$ cat config.mk
export PLATFORM = ihp-sg13g2
export DESIGN_NAME = mux4_rr_scheduler
export DESIGN_NICKNAME = d
export VERILOG_FILES = /design/src/rtl/mux4_rr_scheduler.sv
export SDC_FILE = /design/constraint.sdc
export NUM_CORES = 1
export LEC_CHECK = 0
export BUFFER_PORTS_ARGS = -buffer_cell sg13g2_buf_2
export CORE_MARGIN = 24
export CORE_UTILIZATION = 40
export DETAILED_ROUTE_END_ITERATION = 6
export PLACE_DENSITY = 0.68
export RECOVER_POWER = 50
export SLEW_MARGIN = 20
export SYNTH_ARGS = -nofsm -noshare
export SYNTH_HDL_FRONTEND = slang
export SYNTH_SLANG_ARGS = --single-unit
$ cat constraint.sdc
create_clock -name clk -period 1.8 [get_ports clk]
set_clock_uncertainty 0.1 [all_clocks]
set_input_delay 0.36 -clock clk [delete_from_list [all_inputs] [get_ports clk]]
set_output_delay 0.36 -clock clk [all_outputs]
set_load 0.1 [all_outputs]
$ cat src/rtl/mux4_rr_scheduler.sv
// mux4_rr_scheduler
//   Round-robin scheduler that gives one of four requesters the shared 4:1
//   mux path. A grant lasts for up to BURST accepted beats. It ends earlier if
//   the grantee drops its request. There is always one IDLE cycle between two
//   grants.
//
//   Handshake: a beat moves when out_valid and out_ready are both high in the
//   same cycle. out_valid does not depend on out_ready. While out_ready is low
//   the grant, the select and the beat count all hold.
//
// Parameters
//   W      width of a, b, c, d and y
//   BURST  maximum accepted beats per grant (legal 1..15)
// Ports
//   clk        clock; all state changes on its rising edge
//   rst_n      asynchronous active-low reset
//   req[3:0]   req[i] high while requester i wants the path
//   a,b,c,d    data of requesters 0..3
//   out_ready  consumer accepts y this cycle
//   gnt[3:0]   registered one-hot grant, zero when no grant is held
//   s1,s2      registered select, {s1,s2} = current or most recent grantee
//   y          combinational mux of a/b/c/d by {s1,s2}
//   out_valid  y carries a valid beat
//   busy       FSM is in GRANT (also serves as the visible FSM state)
module mux4_rr_scheduler #(
  parameter int W     = 8,
  parameter int BURST = 4
) (
  input  logic         clk,
  input  logic         rst_n,
  input  logic [3:0]   req,
  input  logic [W-1:0] a,
  input  logic [W-1:0] b,
  input  logic [W-1:0] c,
  input  logic [W-1:0] d,
  input  logic         out_ready,
  output logic [3:0]   gnt,
  output logic         s1,
  output logic         s2,
  output logic [W-1:0] y,
  output logic         out_valid,
  output logic         busy
);

  typedef enum logic {
    IDLE  = 1'b0,
    GRANT = 1'b1
  } state_t;

  localparam logic [3:0] BC_LAST = 4'(BURST - 1);

  state_t     state_q, state_d;
  logic [3:0] gnt_q, gnt_d;
  logic [1:0] sel_q, sel_d;
  logic [1:0] lp_q, lp_d;
  logic [3:0] bc_q, bc_d;

  logic [1:0] pick;
  logic       pick_found;
  logic [1:0] cand;

  // Round-robin search. Start at lp+1 and wrap. The last candidate is lp
  // itself (k=4 wraps to offset 0).
  always_comb begin
    pick       = 2'd0;
    pick_found = 1'b0;
    cand       = 2'd0;
    for (int k = 1; k <= 4; k++) begin
      cand = lp_q + 2'(k);
      if (!pick_found && req[cand]) begin
        pick       = cand;
        pick_found = 1'b1;
      end
    end
  end

  always_comb begin
    state_d = state_q;
    gnt_d   = gnt_q;
    sel_d   = sel_q;
    lp_d    = lp_q;
    bc_d    = bc_q;
    unique case (state_q)
      IDLE: begin
        if (pick_found) begin
          state_d = GRANT;
          gnt_d   = 4'b0001 << pick;
          sel_d   = pick;
          bc_d    = 4'd0;
        end
      end
      GRANT: begin
        // A dropped request ends the grant at once and counts no beat.
        // The select register keeps the grantee after release.
        if (!req[sel_q] || (out_ready && bc_q == BC_LAST)) begin
          state_d = IDLE;
          gnt_d   = 4'd0;
          bc_d    = 4'd0;
          lp_d    = sel_q;
        end else if (out_ready) begin
          bc_d = bc_q + 4'd1;
        end
      end
      default: state_d = IDLE;
    endcase
  end

  always_ff @(posedge clk or negedge rst_n) begin
    if (!rst_n) begin
      state_q <= IDLE;
      gnt_q   <= 4'd0;
      sel_q   <= 2'd0;
      lp_q    <= 2'd3;   // requester 0 gets first priority after reset
      bc_q    <= 4'd0;
    end else begin
      state_q <= state_d;
      gnt_q   <= gnt_d;
      sel_q   <= sel_d;
      lp_q    <= lp_d;
      bc_q    <= bc_d;
    end
  end

  assign gnt       = gnt_q;
  assign s1        = sel_q[1];
  assign s2        = sel_q[0];
  assign busy      = (state_q == GRANT);
  assign out_valid = (state_q == GRANT) && req[sel_q];

  always_comb begin
    unique case (sel_q)
      2'd0:    y = a;
      2'd1:    y = b;
      2'd2:    y = c;
      default: y = d;
    endcase
  end

endmodule

Yosys cells after proc, flatten, opt, wreduce, memory -nomap -nowiden
Index checks and enable logic that the tools add are counted.
W data, S select, Z words.

word-level totals
  bits in registers = 13
  input bits = 39
  output and inout port bits = 16

cells by class
  add/sub/neg operators = 4
  order comparisons = 5
  equality and inequality tests = 6
  shifts and indexed selects = 1
  mux-type cells = 29
  bitwise operators = 1
  reductions and logical operators = 15

operators by type and width
  kind                   number
  $pmux W8 S3            1
  $mux W4                5
  $pmux W4 S2            2
  $lt A2 B3 Y1 const B   5
  $mux W1                11
  $bmux W1 S2            5
  $mux W2                4
  $reduce_and A2 Y1      4
  $logic_and A1 B1 Y1    5
  $add A2 B2 Y2 const B  2
  $add A4 B1 Y4 const B  1
  $eq A4 B2 Y1 const B   1
  $logic_not A1 Y1       4
  $shl A1 B2 Y4 const A  1
  $ne A3 B2 Y1 const B   1
  $add A2 B1 Y2 const B  1
  $eq A2 B1 Y1 const B   1
  $eq A2 B2 Y1 const B   1
  $logic_not A2 Y1       1
  $ne A2 B1 Y1 const B   1
  $ne A2 B2 Y1 const B   1
  $pmux W1 S2            1
  $logic_or A1 B1 Y1     1
  $not A1 Y1             1

Depth between registers and ports, before layout
Gate-level depths: netlist of the first run.

  word-level depth = 16
  depth in mapped cells = 5

Worst setup path after synthesis of the first run
Ideal clock, no wire load.

  path type = register -> output
  start = register sel_q[1]
  end = output port y[0]
  arrival = 1.362 ns
  required time = 1.340 ns
  path slack = -0.022 ns
  stages on the path, launching flop included = 3
  path through = dfrbpq_1 > buf_1 > mux4_1

between the ends
  word-level cells in the longest chain between the ends = 2

ends and longest elaborated chain
  item                                  RTL line  RTL
  start, declared                       54        logic [1:0] sel_q, sel_d;
  start signal, assigned                118       sel_q <= sel_d;
  $eq A2 B2 Y1 (tied with other cells)  131       unique case (sel_q)
  $pmux W8 S3 *                         131
  end, declared                         40        output logic [W-1:0] y,

Every way passes the cells marked *; elsewhere a longest branch is shown, timed or not.

Final worst setup path of the first run
  start = input port req[3]
  end = output port out_valid

between the ends
  word-level cells in the longest chain between the ends = 3

ends and longest elaborated chain
  item                           RTL line  RTL
  start, declared                31        input logic [3:0] req,
  $bmux W1 S2                    128       assign out_valid = (state_q == GRANT) && req[sel_q];
  $mux W1 (implied by the code)  128
  $logic_and A1 B1 Y1            128
  end, declared                  41        output logic out_valid,

Every way passes these cells. The select of a mux whose other input is x is not followed.

==> impl_metrics.csv, run 1 <==
group,metric,value,unit
outcome,status,"completed",
pwr,p_leak,117.7,nW
clocking,cts_resized,0,
clocking,clk_latency,0.17,ns
floorplan,die_x,114.0,µm
routing,dr_wl_metal3,2518,µm
floorplan,fp.dieH,114.0,µm
sta,drv_fanout,0,
floorplan,core,3977,µm²
final_layout,fill_cells,226,
place,hpwlAfterDp,4105,µm
worst_setup_path,cp_data_required_time,1.34,ns
clocking,clk_pin_slew,0.08,ns
routing,dr.pass1.iters,4,
yosys,synth_seq_area_share,36.60,%
yosys,yosysUniqueCellTypes,24,
clocking,cts_root_buf,"buf_2",
yosys,syn_area_per_cell,17.06,µm²
sta,setup_violations,0,
worst_setup_path,cp_max_fo,7,
sta,tns,0,ns
final_layout,fin_nets,205,
clocking,htreeDepth,1,
routing,final_antenna_net_count,0,
yosys,syn_inst,102,
sta,fin_ws,0.1301,ns
sta,hold_violations,0,
yosys,synth_common_cells,"o21ai_1, dfrbpq_1, inv_1, mux4_1, a21oi_1",
pwr,p_total,2.009,mW
routing,drtIter0Drc,50,
yosys,synth_seq_cells,13,
sta,fin_crit,1.670,ns
min_path,hold_class,"reg2reg",
flow_run,max-cap-violations,0,
clocking,clock_path_buffers,2,
worst_setup_path,cp-start-kind,"input pin",
floorplan,row_count,16,
yosys,yosys_warnings,1,
yosys,syn_nets,141,
final_layout,area.sequential,636.9,µm²
global_route,grt_use_total,5.074,%
clocking,numClockSinks,13,
yosys,yosys-top-cells-area,"dfrbpq_1, mux4_1, o21ai_1",
global_route,grt_overflow,0,
pwr,ir_drop,0.005798,V
yosys,ys.flop_type,"dfrbpq_1",
clocking,cts_buffers,3,
sta,rsz0062_at_grt,"false",
final_layout,drive_gt1_share,34.55,%
global_route,grt_pass1_vias,1069,
routing,viasPerCell,5.903,
yosys,synth_top_area_share,36.60,%
clocking,cts.hold.buffers_added,0,
sta,max_freq,0.5988,GHz
sta,fin_hold_ws,0.2343,ns
place,routabilityCongestion,0.5907,
floorplan,die_area,12990,µm²
sta,worstMarginPinSlew,0.4252,ns
routing,wl_metal2,2117,µm
yosys,synth.most_common_cell,"o21ai_1",
yosys,syn-cell-area,1740,µm²
worst_setup_path,cp_data_arrival_time,1.21,ns
worst_setup_path,r2r_cells,4,
floorplan,tap-cell-count,0,
sta,fin_crit_sh,92.77,%
routing,drc_errors,0,
clocking,cts_tree,"done",
floorplan,num_io_pins,55,
global_route,antenna_found_initial,0,
final_layout,multi_input_area,1032,µm²
global_route,grt_pass1_wl,7106,µm
place,portBuffers,54,
yosys,synth_area_leader_cell,"dfrbpq_1",
sta,slew_headroom,83.04,%
routing,wl_per_cell,28.51,µm
routing,totalWireLength,4704,µm
worst_setup_path,critPathKind,"in2out",
global_route,grt_max_degree,9,
pwr,powerDensity,876.6,nW/µm²
final_layout,area_delta_synth_final,31.70,%
sta,slew_viol_final,0,
min_path,holdPathStages,2,
worst_setup_path,end_kind,"primary output",
place,post-place-ws,0.1433,ns
final_layout,antennaDiodeCount,0,
floorplan,start_util,43.75,%
clocking,postCtsSetupBuffers,0,
routing,dr_wl_metal4,68,µm
routing,vias,974,
critical path: stages:
cell,delay (ns)
buf_2,0.09
mux4_1,0.24
nand2_1,0.15
inv_1,0.12
buf_2,0.25
metal layers:
layer   global-route usage [%]  part of all wire (%)
Metal2                   11.10                    45
Metal3                   9.356                    54
Metal4                       0                   1.4
Metal5                       0                     0
placed cells by master (no fill, tap or decap):
cell | netlist | routed
a22oi_1 | 2 | 2
nor3_1 | 2 | 2
a21o_1 | 7 | 7
nor2_1 | 5 | 5
and2_2 | 1 | 1
nor2b_1 | 1 | 1
a221oi_1 | 2 | 2
or2_1 | 1 | 1
nand2b_1 | 5 | 5
nand3_1 | 1 | 1
mux4_1 | 9 | 9
nand2_1 | 7 | 7
buf_1 | 3 | 12
or2_2 | 1 | 1
and4_1 | 1 | 1
nand3b_1 | 2 | 2
a21oi_1 | 8 | 8
and2_1 | 2 | 2
nor4_2 | 1 | 1
o21ai_1 | 16 | 16
dfrbpq_1 | 13 | 13
inv_1 | 9 | 10
mux2_1 | 2 | 2
buf_2 | 0 | 53
or4_2 | 1 | 1
registers in the layout, indices dropped and copies added, names as in the netlist:
name   count
bc_q       4
gnt        4
lp_q       2
sel_q      2
busy       1
power by group:
part,internal (mW),switching (mW)
sequential,0.532,0.0632
clock,0.0353,0.0618
combinational,0.415,0.902
worst paths after layout:
kind / from / to / slack [ns]
max in group asynchronous: rst_n / gnt[0] / 0.92
worst max-delay path: req[3] / out_valid / 0.13
worst min register to register: bc_q[3] / bc_q[3] / 0.23
min in group asynchronous: rst_n / bc_q[2] / 0.39
worst max register to register: bc_q[0] / lp_q[0] / 0.54
worst min-delay path: bc_q[3] / bc_q[3] / 0.23
cell families after synthesis:
| group | after synthesis | synth area share [%] |
|---|---|---|
| AOI/OAI and AO/OA | 35 | 20.54 |
| and+or+nand+nor | 31 | 17.00 |
| DFF | 13 | 36.60 |
| buffers and inverters | 12 | 4.067 |
| muxes | 11 | 21.79 |
stage by stage:
step | utilization (%) | cells | cell area [µm²]
floorplan | - | 102 | 1742
global route | 57.62 | 165 | 2292
detailed placement | 57.03 | 161 | 2268
global placement | 57.03 | 161 | 2268
CTS | 57.85 | 165 | 2301
finish | 57.62 | 165 | 2292
area by class of cell:
cell class | instances | share of cell area [%]
multi-input cells | 77 | 45.05
flip-flops and latches | 13 | 27.79
repair buffers | 62 | 23.59
inverters | 9 | 2.138
clock buffers | 3 | 1.188
clock inverters | 1 | 0.2375
Power figures use the tool's default switching activity.
==> run 2, diff against run 1 <==
--- a/config.mk
+++ b/config.mk
@@ -5,11 +5,12 @@
 export SDC_FILE = /design/constraint.sdc
 export NUM_CORES = 1
 export LEC_CHECK = 0
+export ABC_AREA = 1
 export BUFFER_PORTS_ARGS = -buffer_cell sg13g2_buf_2
 export CORE_MARGIN = 24
 export CORE_UTILIZATION = 40
 export DETAILED_ROUTE_END_ITERATION = 6
-export PLACE_DENSITY = 0.68
+export PLACE_DENSITY = 0.66
 export RECOVER_POWER = 50
 export SLEW_MARGIN = 20
 export SYNTH_ARGS = -nofsm -noshare
==> run 2 against run 1 <==
  * Count of clock-buffer cells in the layout is the same
  * Non-clock buffer count shrank 6
  * Fmax grew 5.7%
  * Highest routed layer unchanged
==> impl_metrics.csv, run 2 <==
group,metric,value,unit
yosys,yosys-top-cells-area,"dfrbpq_1, nand2_1, nor2_1",
clocking,clk_latency,0.18,ns
floorplan,core,4442,µm²
floorplan,die_x,117.4,µm
sta,fin_crit_sh,87.77,%
clocking,cts_buffers,3,
pwr,powerDensity,939.5,nW/µm²
place,post-place-ws,0.3312,ns
sta,rsz0062_at_grt,"false",
pwr,power.internal,0.9345,mW
sta,slew_viol_final,0,
sta,tns,0,ns
yosys,synth_common_cells,"nand2_1, nor2_1, inv_1",
floorplan,row_count,17,
yosys,yosys_warnings,1,
clocking,cts_root_buf,"buf_2",
worst_setup_path,cp-start-kind,"flop",
worst_setup_path,cp_max_fo,8,
place,placed_area,2388,µm²
place,portBuffers,54,
routing,totalWireLength,5154,µm
routing,dr.pass1.iters,4,
final_layout,final_common_cell,"nand2_1",
sta,drv_fanout,0,
sta,fin_crit,1.580,ns
yosys,ys.flop_type,"dfrbpq_1",
worst_setup_path,r2r_setup_slack,0.29,ns
pwr,power_frac_seq,26.9,%
yosys,yosysUniqueCellTypes,21,
global_route,grt_overflow,0,
worst_setup_path,cp_data_required_time,1.34,ns
yosys,synth_seq_cells,13,
pwr,p_sw,1.321,mW
final_layout,area_delta_synth_final,24.69,%
clocking,htreeDepth,1,
place,hpwlAfterDp,4464,µm
worst_setup_path,end_kind,"primary output",
floorplan,tap-cell-count,0,
sta,fin_ws,0.2201,ns
floorplan,die_area,13780,µm²
final_layout,fin_nets,264,
global_route,antenna_found_initial,0,
place,dp.cells,220,
flow_run,max-cap-violations,0,
yosys,synth_seq_area_share,33.09,%
yosys,syn_nets,204,
floorplan,num_io_pins,55,
global_route,grt_max_degree,9,
worst_setup_path,cp_slowest_cell,"nor2_1",
global_route,grt_pass1_wl,8049,µm
outcome,status,"completed",
pwr,swShare,58.56,%
clocking,clock_path_buffers,2,
pwr,pwr-share-clk,4.2,%
place,routabilityCongestion,0.6206,
min_path,hold_class,"reg2reg",
worst_setup_path,cp_data_arrival_time,1.12,ns
routing,final_antenna_net_count,0,
routing,drtIter0Drc,62,
yosys,synth_area_leader_cell,"dfrbpq_1",
sta,slew_headroom,82.21,%
final_layout,layout.cells.non_filler,224,
routing,drc_errors,0,
clocking,clk_pin_slew,0.08,ns
clocking,cts.hold.buffers_added,0,
global_route,grt_pass1_vias,1285,
final_layout,final_cell_mix,"nand2_1, buf_2, inv_1, nor2_1, a22oi_1",
sta,max_freq,0.6329,GHz
clocking,numClockSinks,13,
yosys,synth.most_common_cell,"nand2_1",
pwr,ir_drop,0.008342,V
worst_setup_path,slowest_delay,0.27,ns
routing,wl_per_cell,23.01,µm
final_layout,drive_gt1_share,29.46,%
floorplan,fp.dieH,117.4,µm
final_layout,antennaDiodeCount,0,
yosys,syn_inst,165,
yosys,syn-cell-area,1925,µm²
worst_setup_path,path_cells,"nor2_1, a22oi_1, nand2_1, buf_2",
worst_setup_path,critPathKind,"reg2out",
sta,worstMarginPinSlew,0.4460,ns
final_layout,stdcell_area,2400,µm²
clocking,cts_resized,0,
global_route,grt_use_total,5.105,%
routing,vias,1258,
clocking,postCtsSetupBuffers,0,
pwr,p_leak,139.9,nW
yosys,syn_area_per_cell,11.67,µm²
sta,hold_violations,0,
pwr,power_frac_comb,68.9,%
clocking,cts_tree,"done",
yosys,synth_top_area_share,33.09,%
routing,viasPerCell,5.616,
pwr,p_total,2.255,mW
sta,setup_violations,0,
floorplan,start_util,43.34,%
## run 2: changes by cell type in the layout (fill, tap and decap cells not counted), sizes merged, moves of 3 or more
cell / delta
a21o: -7
a22oi: +10
and2: -3
buf: -6
inv: +10
mux4: -9
nand2: +60
nand2b: -4
nand3: +5
nand4: +3
nor2: +19
o21ai: -10
## run 2: critical path: cells and delay by family (launching register included)
family                 cells  cell delay [ns]
DFF                        1             0.24
buffers and inverters      1             0.23
and+or+nand+nor            2             0.34
AOI/OAI and AO/OA          1             0.14
## run 2: logic make-up after synthesis
logic type / after synthesis / share of synthesized area, %
AO/OA/AOI/OAI: 24 / 12.99
XOR/XNOR: 2 / 1.508
buffers and inverters: 20 / 8.485
flip-flops: 13 / 33.09
AND/OR/NAND/NOR: 106 / 43.93
## run 2: layer usage
metal   vias up  wire length [µm]  global-route usage (%)
Metal3       22              2740                   9.391
Metal2      579              2276                   10.84
Metal1      657                 -                       -
Metal4        0               136                  0.3367
Metal5        -                 0                       0
## run 2: power groups by stage
stage	clock network, mW	logic [mW]	registers, mW
floorplan	0	1.10	0.779
global placement	0	1.54	0.615
detailed placement	0	1.56	0.617
CTS	0.0982	1.57	0.608
global route	0.108	1.67	0.618
finish	0.0940	1.55	0.607
## run 2: cell type report
type	instances	area (µm²)
Inverter	19	117.9
Timing Repair Buffer	56	489.9
Clock buffer	3	27.22
Clock inverter	1	5.443
Multi-Input combinational cell	132	1119
Fill cell	268	2041
Sequential cell	13	640.5
## run 2: worst paths after layout
| kind | from | endpoint | depth (start not counted) |
|---|---|---|---|
| setup reg to reg | lp_q[0] | gnt[1] | 11 |
| setup / recovery | sel_q[0] | y[3] | 4 |
| max in group asynchronous | rst_n | gnt[3] | 2 |
| hold / removal | gnt[3] | gnt[3] | 2 |
| hold reg to reg | gnt[3] | gnt[3] | 2 |
| min in group asynchronous | rst_n | busy | 1 |
## run 2: metrics by stage
| step | utilization (%) | hold WS, ns |
|---|---|---|
| after floorplan | - | 0.1674 |
| after global placement | 53.76 | 0.1833 |
| after detailed placement | 53.76 | 0.1848 |
| after CTS | 54.49 | 0.2052 |
| after global routing | 54.04 | 0.2287 |
| final | 54.04 | 0.2001 |
==> run 3, diff against run 2 <==
--- a/config.mk
+++ b/config.mk
@@ -7,10 +7,11 @@
 export LEC_CHECK = 0
 export ABC_AREA = 1
 export BUFFER_PORTS_ARGS = -buffer_cell sg13g2_buf_2
-export CORE_MARGIN = 24
-export CORE_UTILIZATION = 40
+export CORE_AREA = 24 24 87 90
 export DETAILED_ROUTE_END_ITERATION = 6
-export PLACE_DENSITY = 0.66
+export DIE_AREA = 0 0 111 114
+export GPL_ROUTABILITY_DRIVEN = 0
+export PLACE_DENSITY = 0.8
 export RECOVER_POWER = 50
 export SLEW_MARGIN = 20
 export SYNTH_ARGS = -nofsm -noshare
==> run 3 against run 2 <==
  * Worst hold slack better by 0.0011 ns
  * Via count shrank 2.5%
  * Cell count stayed put
  * Fmax decreased by 0.43%
  * Register-to-register slack better by 0.07 ns
  * Die area decreased by 8.2%
  * Utilization rose by 9.1 points
  * Routed wire length shrank 0.23%
  * Global-route usage up 0.41 points
  * Sequential cell count stayed put
  * Sequential share of layout area unchanged
  * Cell area stayed put
  * Critical path type unchanged
  * Largest cell class unchanged
==> impl_metrics.csv, run 3 (synthesis gave the netlist of run 2 again) <==
group,metric,value,unit
outcome,status,"completed",
final_layout,final_common_cell,"nand2_1",
pwr,p_leak,96.82,nW
floorplan,tap-cell-count,0,
global_route,grt_max_degree,9,
place,placed_area,2388,µm²
clocking,cts_resized,0,
pwr,ir_drop,0.006603,V
floorplan,fp.dieH,114,µm
final_layout,stdcell_area,2400,µm²
routing,viasPerCell,5.473,
clocking,postCtsSetupBuffers,0,
final_layout,final_cell_mix,"nand2_1, buf_2, inv_1, nor2_1, a22oi_1",
sta,fin_hold_ws,0.2012,ns
worst_setup_path,end_kind,"primary output",
floorplan,die_area,12650,µm²
clocking,htreeDepth,1,
pwr,p_total,2.256,mW
floorplan,row_count,16,
clocking,numClockSinks,13,
worst_setup_path,r2r-start,"lp_q[0]",
sta,fin_crit,1.587,ns
clocking,clk_pin_slew,0.07,ns
routing,final_antenna_net_count,0,
place,portBuffers,54,
place,dp.cells,220,
worst_setup_path,cp-start-kind,"flop",
worst_setup_path,slowest_delay,0.28,ns
clocking,clock_path_buffers,2,
global_route,antenna_found_initial,0,
sta,tns,0,ns
routing,drc_errors,0,
min_path,min-delay-start,"gnt[2]",
sta,slew_headroom,82.84,%
routing,wl_metal2,2446,µm
routing,totalWireLength,5142,µm
worst_setup_path,path_buf_inv,1,
sta,drv_fanout,0,
floorplan,start_util,50.62,%
final_layout,antennaDiodeCount,0,
routing,dr.pass1.iters,4,
worst_setup_path,path_cells,"nor2_1, a22oi_1, nand2_1, buf_2",
global_route,grt_overflow,0,
pwr,powerDensity,939.9,nW/µm²
sta,hold_violations,0,
global_route,grt_use_total,5.514,%
worst_setup_path,cpLargestDelayFamily,"simple AND/OR/NAND/NOR gates",
worst_setup_path,cp_data_arrival_time,1.13,ns
floorplan,core,3803,µm²
sta,setup_violations,0,
clocking,cts_buffers,3,
final_layout,layout.cells.non_filler,224,
clocking,cts_tree,"done",
routing,vias,1226,
sta,rsz0062_at_grt,"false",
clocking,cts.hold.buffers_added,0,
flow_run,max-cap-violations,0,
place,post-place-ws,0.3335,ns
sta,slew_viol_final,0,
final_layout,fin_nets,264,
place,hpwlAfterDp,4475,µm
worst_setup_path,cp_data_required_time,1.34,ns
final_layout,fill_cells,224,
sta,max_freq,0.6302,GHz
floorplan,die_x,111,µm
sta,worstMarginPinSlew,0.4304,ns
routing,dr_wl_metal4,92,µm
sta,fin_crit_sh,88.16,%
sta,fin_ws,0.2132,ns
min_path,hold_class,"reg2reg",
worst_setup_path,critPathLaunch,"sel_q[0]",
global_route,grt_pass1_vias,1178,
floorplan,num_io_pins,55,
routing,drtIter0Drc,85,
worst_setup_path,cp_slowest_cell,"nor2_1",
clocking,cts_root_buf,"buf_2",
final_layout,drive_gt1_share,29.46,%
worst_setup_path,critPathKind,"reg2out",
worst_setup_path,cp_max_fo,8,
final_layout,utilization,63.12,%
routing,dr_wl_metal3,2603,µm
routing,wl_per_cell,22.96,µm
global_route,grt_pass1_wl,7711,µm
clocking,clk_latency,0.17,ns
final_layout,area_delta_synth_final,24.69,%
-- run 3: cell counts in the layout (fill, tap and decap cells not counted) --
Identical to the previous run, type by type.
-- run 3: area by class of cell --
cell class	count	area, µm²	area share (%)
Clock buffer	3	27.22	1.134
Clock inverter	1	5.443	0.2268
Inverter	19	117.9	4.913
Multi-Input combinational cell	132	1119	46.64
Sequential cell	13	640.5	26.68
Timing Repair Buffer	56	489.9	20.41
-- run 3: worst reg2reg max path, stage by stage (launching register included) --
cell,delay [ns]
dfrbpq_1,0.27
buf_1,0.21
nor2_2,0.08
inv_1,0.05
nand3_1,0.07
nand2_1,0.06
nor2_1,0.05
nand2_1,0.04
nand3_1,0.19
nor2_2,0.10
nand2_1,0.07
nand2_1,0.04
-- run 3: routing by layer --
metal,up-vias,share of wire (%),global-route usage [%]
Metal1,658,-,-
Metal2,536,48,13.58
Metal3,32,51,9.065
Metal4,0,1.8,0
Metal5,-,0,0
-- run 3: path summary, 6_finish.rpt --
kind / cells past startpoint / slack, ns / end
min reg2reg: 2 / 0.20 / gnt[2]
max reg2reg: 11 / 0.36 / gnt[1]
max: 4 / 0.21 / y[3]
max in group asynchronous: 2 / 0.95 / lp_q[0]
min: 2 / 0.20 / gnt[2]
min in group asynchronous: 1 / 0.40 / bc_q[3]
-- run 3: power breakdown --
group	total, mW	internal (mW)	switching, mW
Clock	0.0927	0.0352	0.0574
Combinational	1.55	0.359	1.20
Sequential	0.609	0.541	0.0679
Total	2.26	0.935	1.32
